===== config.mk =====
export PLATFORM = ihp-sg13g2
export DESIGN_NAME = nios_key_sw_capture
export DESIGN_NICKNAME = d
export VERILOG_FILES = /design/src/rtl/nios_key_sw_capture.sv
export SDC_FILE = /design/constraint.sdc
export NUM_CORES = 1
export LEC_CHECK = 0
export BUFFER_PORTS_ARGS = -buffer_cell sg13g2_buf_2
export CAP_MARGIN = 10
export CELL_PAD_IN_SITES_DETAIL_PLACEMENT = 1
export CELL_PAD_IN_SITES_GLOBAL_PLACEMENT = 2
export CORE_MARGIN = 20
export CORE_UTILIZATION = 40
export CTS_BUF_LIST = sg13g2_buf_4
export DETAILED_ROUTE_END_ITERATION = 8
export GPL_TIMING_DRIVEN = 1
export PLACE_DENSITY_LB_ADDON = 0.1
export SKIP_CTS_REPAIR_TIMING = 1
export SLEW_MARGIN = 20
export SYNTH_ARGS = -nofsm -noshare
export SYNTH_HDL_FRONTEND = slang
export SYNTH_SLANG_ARGS = --single-unit
export TNS_END_PERCENT = 50

===== constraint.sdc =====
create_clock -name clk -period 1.55 [get_ports clk]
set_input_delay 0.155 -clock clk [delete_from_list [all_inputs] [get_ports clk]]
set_output_delay 0.155 -clock clk [all_outputs]
set_load 0.02 [all_outputs]

===== src/rtl/nios_key_sw_capture.sv =====
// Avalon-MM input PIO for the Nios II: synchronises and debounces KEY/SW pins,
// captures key presses in a W1C register and drives a maskable level IRQ.
`timescale 1ns/1ps

module nios_key_sw_capture #(
    parameter int N_KEYS          = 4,
    parameter int N_SW            = 10,
    parameter int DEBOUNCE_CYCLES = 1000000
) (
    input  logic              clk,
    input  logic              reset_n,
    input  logic [N_KEYS-1:0] key_in,
    input  logic [N_SW-1:0]   sw_in,
    input  logic [1:0]        avs_address,
    input  logic              avs_read,
    input  logic              avs_write,
    input  logic [31:0]       avs_writedata,
    output logic [31:0]       avs_readdata,
    output logic              irq
);

    localparam int N_IN  = N_KEYS + N_SW;
    localparam int CNT_W = $clog2(DEBOUNCE_CYCLES);
    localparam logic [CNT_W-1:0] CNT_MAX = CNT_W'(DEBOUNCE_CYCLES - 1);
    // Keys are active-low, so their idle level is 1; switches idle at 0.
    localparam logic [N_IN-1:0] IDLE = {{N_SW{1'b0}}, {N_KEYS{1'b1}}};

    logic [N_IN-1:0]   r_sync1;
    logic [N_IN-1:0]   r_sync2;
    logic [N_IN-1:0]   r_stable;
    logic [CNT_W-1:0]  r_cnt [N_IN];
    logic [N_KEYS-1:0] r_key_prev;
    logic [N_KEYS-1:0] r_edge;
    logic [N_KEYS-1:0] r_mask;

    logic [N_IN-1:0]   w_pins;
    logic [N_KEYS-1:0] w_key_stable;
    logic [N_SW-1:0]   w_sw_stable;
    logic [N_KEYS-1:0] w_press;
    logic [N_KEYS-1:0] w_clr;
    logic [31:0]       w_rd_mux;
    logic              w_unused_wdata;

    assign w_pins       = {sw_in, key_in};
    assign w_key_stable = r_stable[N_KEYS-1:0];
    assign w_sw_stable  = r_stable[N_IN-1:N_KEYS];
    assign w_press      = r_key_prev & ~w_key_stable;
    assign w_clr        = (avs_write && avs_address == 2'd2) ? avs_writedata[N_KEYS-1:0] : '0;
    assign w_unused_wdata = ^avs_writedata[31:N_KEYS];

    // Synchroniser and per-bit debounce: a new level must persist for
    // DEBOUNCE_CYCLES consecutive samples; any return resets the count.
    always_ff @(posedge clk or negedge reset_n) begin
        if (!reset_n) begin
            r_sync1  <= IDLE;
            r_sync2  <= IDLE;
            r_stable <= IDLE;
            for (int i = 0; i < N_IN; i++) begin
                r_cnt[i] <= '0;
            end
        end else begin
            r_sync1 <= w_pins;
            r_sync2 <= r_sync1;
            for (int i = 0; i < N_IN; i++) begin
                if (r_sync2[i] == r_stable[i]) begin
                    r_cnt[i] <= '0;
                end else if (r_cnt[i] == CNT_MAX) begin
                    r_stable[i] <= r_sync2[i];
                    r_cnt[i]    <= '0;
                end else begin
                    r_cnt[i] <= r_cnt[i] + CNT_W'(1);
                end
            end
        end
    end

    always_comb begin
        w_rd_mux = '0;
        case (avs_address)
            2'd0:    w_rd_mux[N_KEYS-1:0] = ~w_key_stable;
            2'd1:    w_rd_mux[N_SW-1:0]   = w_sw_stable;
            2'd2:    w_rd_mux[N_KEYS-1:0] = r_edge;
            default: w_rd_mux[N_KEYS-1:0] = r_mask;
        endcase
    end

    // Press capture (set beats a same-cycle clear), mask, read port and IRQ.
    always_ff @(posedge clk or negedge reset_n) begin
        if (!reset_n) begin
            r_key_prev   <= '1;
            r_edge       <= '0;
            r_mask       <= '0;
            avs_readdata <= '0;
            irq          <= 1'b0;
        end else begin
            r_key_prev <= w_key_stable;
            r_edge     <= (r_edge & ~w_clr) | w_press;
            if (avs_write && avs_address == 2'd3) begin
                r_mask <= avs_writedata[N_KEYS-1:0];
            end
            if (avs_read) begin
                avs_readdata <= w_rd_mux;
            end
            irq <= |(r_edge & r_mask);
        end
    end

endmodule

==> results of run 1 <==
[cells in the mapped netlist, drive strengths merged (10+ instances only)]
master	n	area share, %
xnor2	135	6.0
buf	311	8.8
or4	25	1.1
and4	26	1.2
nand2	83	1.8
o21ai	103	2.9
nor2	201	4.5
and2	17	0.47
xor2	55	2.4
a221oi	35	1.6
nor2b	10	0.28
mux2	18	1.0
inv	86	1.4
dfrbpq	345	52
nand3b	11	0.43
nand3	71	2.0
nand2b	22	0.61
nor4	54	1.9
a21oi	51	1.4
or3	72	2.8
nand4	87	2.9
nor3	61	1.8
[per-layer routing]
metal   vias to the layer above  GRT usage, %  share of wire, %
Metal5                        -             0                 0
Metal4                        0        0.0120              0.17
Metal3                       27          10.2                44
Metal2                     5658          15.2                55
Metal1                     6651             -                 -
[sequential cells by signal (all words and copies together) (netlist names)]
signal	flops
r_sync1	14
r_cnt	280
irq	1
r_mask	4
r_edge	4
r_stable	14
avs_readdata	10
r_key_prev	4
r_sync2	14
[metrics by stage]
stage | cells | worst slack (ns)
2_1_floorplan | 1923 | 0.339
3_3_place_gp | 1792 | 0.224
3_5_place_dp | 1792 | 0.205
4_1_cts | 1920 | 0.190
5_1_grt | 1944 | 0.0894
6_report | 1944 | 0.208
[worst max-delay path by stage]
| stage | startpoint | endpoint | cells after the start |
|---|---|---|---|
| after floorplan | r_cnt[162] | r_cnt[178] | 8 |
| after global placement | r_cnt[140] | r_cnt[157] | 5 |
| after detailed placement | r_cnt[140] | r_cnt[156] | 5 |
| after CTS | r_cnt[140] | r_cnt[156] | 5 |
| after global routing | r_cnt[0] | r_cnt[13] | 5 |
| final | r_cnt[140] | r_cnt[156] | 5 |
[power breakdown]
| part | internal (mW) | switching, mW |
|---|---|---|
| Combinational | 0.200 | 0.304 |
| Clock | 2.36 | 2.31 |
| Sequential | 12.2 | 0.0907 |
[cells by family (layout without fill, tap and decap cells)]
| kind of cell | after synthesis | in the layout | synth area share [%] |
|---|---|---|---|
| DFF | 345 | 345 | 51.7 |
| AOI/OAI and AO/OA | 195 | 195 | 6.05 |
| other | 1 | 22 | 0.0222 |
| muxes | 22 | 22 | 1.47 |
| xor gates and xnor gates | 190 | 190 | 8.44 |
| buffers and inverters | 397 | 418 | 10.2 |
| and+or+nand+nor | 752 | 752 | 22.1 |
[cell type report]
type | count | area [um^2] | area share (%)
multi-input combinational | 1159 | 12400 | 37.2
inverter | 86 | 468 | 1.40
clock buffer | 97 | 1410 | 4.21
tie | 22 | 160 | 0.477
sequential | 345 | 16900 | 50.5
timing repair buffer | 204 | 1880 | 5.62
clock inverter | 31 | 192 | 0.575
==> qor.json, run 1 <==
{
  "outcome": "finished with violations",
  "violated_checks": "max-fanout violations",
  "finalCriticalPeriod_ns": 1.34,
  "detail_routed_via_count_per_cell": 6.35,
  "die_h_um": 326,
  "drv_slew": 0,
  "starting_drc_count_in_detailed_routing": 361,
  "fp.dieW_um": 326,
  "final_layout_size_suffix_gt1_share_pct": 8.59,
  "first_pass_grt_wire_length_mm": 83.7,
  "top_level_ports": 85,
  "post_synth_num_cell_types": 33,
  "cts_buffer_depth": 3,
  "fanout_violations": 1,
  "grtUsageTotal_pct": 6.24,
  "layout.nets": 1953,
  "finish.utilization_pct": 41.9,
  "final_cell_mix": "sg13g2_dfrbpq_1 (345), sg13g2_nor2_1 (201), sg13g2_xnor2_1 (135)",
  "tap-cell-count": 0,
  "final.hold.worst_slack_ns": 0.0796,
  "gp_congestion": 0.479,
  "num_cts_buffers": 83,
  "io_buffers": 34,
  "power.ir.vdd_worst_uv": 9120,
  "insertedDiodeCount": 0,
  "ys.flop_type": "sg13g2_dfrbpq_1",
  "yosysWarningCount": 1,
  "vias_in_the_first_global_route": 13500,
  "finalPower_mw": 17.4,
  "routedWlPerCell_um": 26.0,
  "finClkSkew_ns": 0.0242,
  "antenna_found_initial": 0,
  "reg2regPathDepth": 5,
  "crit_path_start_kind": "register",
  "setup_crit_end_kind": "register",
  "syn2layout_area_growth_pct": 2.32,
  "wl_metal4_um": 88,
  "synth_cells": 1902,
  "die-area_um2": 106000,
  "crit_path_max_fanout": 8,
  "pin_count_of_the_biggest_net_entering_global_routing": 17,
  "hpwl_mm": 36.0,
  "insertion_delay_ns": 0.46,
  "max_slew.worst_pin.slew_ns": 0.372,
  "critPathKind": "reg -> reg",
  "remaining_drc_errors": 0,
  "final_cell_area_um2": 33400,
  "timing_hold_violations_final": 0,
  "cp.buffers_inverters": 1,
  "detail_route.wirelength.metal2_mm": 28.0,
  "routed-wl-metal3_mm": 22.4,
  "layout_commonest_cell": "sg13g2_dfrbpq_1",
  "grt.overflow.total": 0,
  "fillCellCount": 5339,
  "setup_viol": 0,
  "post_synth_instance_area_um2": 32700,
  "timing.rr.end": "r_cnt[156]",
  "hold_class": "in -> async",
  "tritoncts": "done",
  "worst_path_largest_cell_delay_ns": 0.30,
  "power_density_nw_per_um2": 521,
  "instance_area_at_placement_um2": 31400,
  "numClockSinks": 345,
  "drt_first_pass_iters": 4,
  "cpLargestDelayFamily": "simple AND/OR/NAND/NOR gates",
  "worstReg2RegStart": "r_cnt[140]",
  "cts-root-buf": "sg13g2_buf_4",
  "cap_viol_max_count": 0,
  "synth_area_per_cell_um2": 17.2,
  "h_tree_levels": 4,
  "critPathSlowestCell": "sg13g2_or4_1",
  "clock.fmax_ghz": 0.745,
  "yosys_register_bits": 345,
  "num_vias": 12300,
  "worstPathCellList": "nand4_1, or4_1, buf_1, or3_1, a221oi_1",
  "rsz0062_at_grt": "no",
  "cp.required_ns": 1.86,
  "start_util_pct": 40.9,
  "power.leakage_nw": 2880,
  "clock_input_transition_at_the_sequential_cells_of_the_worst_setup_and_hold_paths_ns": 0.05,
  "period_utilization_post_route_pct": 86.6,
  "totalWireLength_mm": 50.5,
  "synth.yosys.seq_area_share_pct": 51.7,
  "setup_tns_ns": 0,
  "number_of_nets_with_antenna_violations_after_detailed_routing": 0,
  "reg2reg_slack_ns": 0.21,
  "critical_path_arrival_ns": 1.65,
  "core_region_area_um2": 79900,
  "max_slew_margin_pct": 85.2,
  "floorplan.rows": 74
}
Power figures use the tool's default switching activity.
==> run 2, diff against run 1 <==
CORE_UTILIZATION = 43   (was 40)
==> run 2 against run 1 <==
  * The flow still finishes with violations (max-fanout violations)
  * Sequential share of layout area rose by 0.43 points
  * Clock skew fell by 0.0075 ns
  * Die area fell by 6.1%
  * Via count rose by 0.43%
  * First-iteration DRC count rose by 9.7%
  * Hold slack got worse by 0.034 ns
  * Global-route usage rose by 0.45 points
  * Count of clock-buffer cells in the layout fell by 16
  * Final cell count fell by 0.82%
  * Sequential power barely moved
  * Register-to-register slack got worse by 0.04 ns
  * Highest routed layer is now Metal5
==> qor.json, run 2 (synthesis gave the netlist of run 1 again) <==
{
  "max_slew_margin": {"value": 84.1, "unit": "%", "change": "-1.0 points"},
  "final_layout_size_suffix_gt1_share": {"value": 7.31, "unit": "%", "change": "-1.3 points"},
  "clock.fmax": {"value": 0.723, "unit": "GHz", "change": "-3.0%"},
  "largest_reg_flops": {"value": 280, "change": "unchanged"},
  "max_slew.worst_pin.slew": {"value": 0.398, "unit": "ns", "change": "+0.0262 ns"},
  "drv_slew": {"value": 0, "change": "unchanged"},
  "outcome": "finished with violations",
  "power.leakage": {"value": 2590, "unit": "nW", "change": "-9.9%"},
  "clock_input_transition_at_the_sequential_cells_of_the_worst_setup_and_hold_paths": {"value": 0.05, "unit": "ns", "change": "about the same"},
  "finalCriticalPeriod": {"value": 1.38, "unit": "ns", "change": "+0.0416 ns"},
  "period_utilization_post_route": {"value": 89.3, "unit": "%", "change": "+2.7 points"},
  "antenna_found_initial": {"value": 0, "change": "unchanged"},
  "layout.nets": {"value": 1944, "change": "-0.46%"},
  "setup_crit_end_kind": "register",
  "finalPower": {"value": 16.9, "unit": "mW", "change": "-2.9%"},
  "syn2layout_area_growth_pct": 1.46,
  "critPathKind": "reg -> reg",
  "die-area": {"value": 99700, "unit": "um^2", "change": "-6.1%"},
  "setup_tns": {"value": 0, "unit": "ns", "change": "unchanged"},
  "grt.overflow.total": {"value": 0, "change": "unchanged"},
  "hpwl": {"value": 36.4, "unit": "mm", "change": "+1.2%"},
  "totalWireLength": {"value": 50.1, "unit": "mm", "change": "-0.69%"},
  "tritoncts": "done",
  "power.ir.vdd_worst": {"value": 5810, "unit": "uV", "change": "-36%"},
  "tap-cell-count": {"value": 0, "change": "unchanged"},
  "top_level_ports": {"value": 85, "change": "unchanged"},
  "routedWlPerCell": {"value": 26.0, "unit": "um", "change": "+0.13%"},
  "first_pass_grt_wire_length": {"value": 83.4, "unit": "mm", "change": "-0.34%"},
  "worstReg2RegStart": "r_cnt[260]",
  "grtUsageTotal": {"value": 6.69, "unit": "%", "change": "+0.45 points"},
  "setup.worst_path.start": "r_cnt[260]",
  "finClkSkew": {"value": 0.0167, "unit": "ns", "change": "-0.00755 ns"},
  "die_h": {"value": 316, "unit": "um", "change": "-3.1%"},
  "crit_path_max_fanout": {"value": 8, "change": "unchanged"},
  "num_vias": {"value": 12400, "change": "+0.43%"},
  "cts-root-buf": "sg13g2_buf_4",
  "start_util": {"value": 43.6, "unit": "%", "change": "+2.7 points"},
  "h_tree_levels": {"value": 4, "change": "unchanged"},
  "layout_commonest_cell": "sg13g2_dfrbpq_1",
  "registers.top_by_ff_count": "r_cnt",
  "number_of_nets_with_antenna_violations_after_detailed_routing": {"value": 0, "change": "unchanged"},
  "cap_viol_max_count": {"value": 0, "change": "unchanged"},
  "pin_count_of_the_biggest_net_entering_global_routing": {"value": 17, "change": "unchanged"},
  "instance_area_at_placement": {"value": 31400, "unit": "um^2", "change": "-0.18%"},
  "hold_class": "in -> reg",
  "rsz0062_at_grt": "no",
  "gp_congestion": {"value": 0.480, "change": "+0.10%"},
  "violated_checks": "max-fanout violations",
  "fp.dieW": {"value": 316, "unit": "um", "change": "-3.1%"},
  "multi_input_gate_area_in_the_final_layout": {"value": 12400, "unit": "um^2", "change": "unchanged"},
  "crit_path_start_kind": "register",
  "min-delay-start": "avs_write",
  "detail_routed_via_count_per_cell": {"value": 6.43, "change": "+1.3%"},
  "setup_viol": {"value": 0, "change": "unchanged"},
  "fanout_violations": {"value": 1, "change": "unchanged"},
  "critical_path_arrival": {"value": 1.69, "unit": "ns", "change": "+0.04 ns"},
  "cp.required": {"value": 1.86, "unit": "ns", "change": "about the same"},
  "insertedDiodeCount": {"value": 0, "change": "unchanged"},
  "numClockSinks": {"value": 345, "change": "unchanged"},
  "io_buffers": {"value": 34, "change": "unchanged"},
  "cts_buffer_depth": {"value": 3, "change": "unchanged"},
  "starting_drc_count_in_detailed_routing": {"value": 396, "change": "+9.7%"},
  "num_cts_buffers": {"value": 81, "change": "-2.4%"},
  "fillCellCount": {"value": 4932, "change": "-7.6%"},
  "power_density": {"value": 510, "unit": "nW/um^2", "change": "-2.0%"},
  "insertion_delay": {"value": 0.45, "unit": "ns", "change": "about the same"},
  "core_region_area": {"value": 75000, "unit": "um^2", "change": "-6.1%"},
  "register_area": {"value": 16900, "unit": "um^2", "change": "unchanged"},
  "timing_hold_violations_final": {"value": 0, "change": "unchanged"},
  "drt_first_pass_iters": {"value": 4, "change": "unchanged"},
  "final_cell_mix": "sg13g2_dfrbpq_1 (345), sg13g2_nor2_1 (201), sg13g2_xnor2_1 (135)",
  "floorplan.rows": {"value": 72, "change": "-2.7%"},
  "vias_in_the_first_global_route": {"value": 13400, "change": "-0.32%"},
  "final_cell_area": {"value": 33200, "unit": "um^2", "change": "-0.84%"},
  "remaining_drc_errors": {"value": 0, "change": "unchanged"}
}
run 2: where the power goes:
group | switching (mW) | internal, mW
logic | 0.299 | 0.196
registers | 0.0952 | 12.2
clock network | 2.18 | 2.00
run 2: path summary, 6_finish.rpt:
kind	endpoint	slack, ns	cells past startpoint
min in group asynchronous	r_cnt[139]	0.09	3
min	r_edge[3]	0.05	4
max reg2reg	r_cnt[279]	0.17	4
min reg2reg	r_sync2[13]	0.19	0
max	r_cnt[279]	0.17	4
max in group asynchronous	r_cnt[241]	1.04	4
run 2: layout make-up:
type,instances,share of cell area [%]
timing repair buffer,197,5.44
multi-input combinational,1159,37.5
clock inverter,38,0.651
clock buffer,81,3.55
inverter,86,1.41
tie,22,0.482
sequential,345,51.0
run 2: layer usage:
metal   track usage [%]  wire (um)  vias up
Metal1                -          -     6624
Metal2             16.2      27300     5704
Metal3             11.1      22500       59
Metal4                0        244        2
Metal5                0         37        -
run 2: worst max-delay path, cell delays in order (launching register included):
cell	delay, ns
sg13g2_dfrbpq_1	0.25
sg13g2_and4_1	0.29
sg13g2_nand4_1	0.35
sg13g2_or3_1	0.22
sg13g2_a221oi_1	0.14
run 2: stage by stage:
stage | utilization, % | hold WS (ns) | cells | setup WS, ns
6_report | 44.2 | 0.0461 | 1928 | 0.166
2_1_floorplan | - | 0.184 | 1923 | 0.339
5_1_grt | 44.2 | 0.00576 | 1928 | 0.0659
4_1_cts | 43.7 | -0.252 | 1905 | 0.182
3_3_place_gp | 41.9 | 0.184 | 1786 | 0.244
3_5_place_dp | 41.9 | 0.186 | 1786 | 0.189
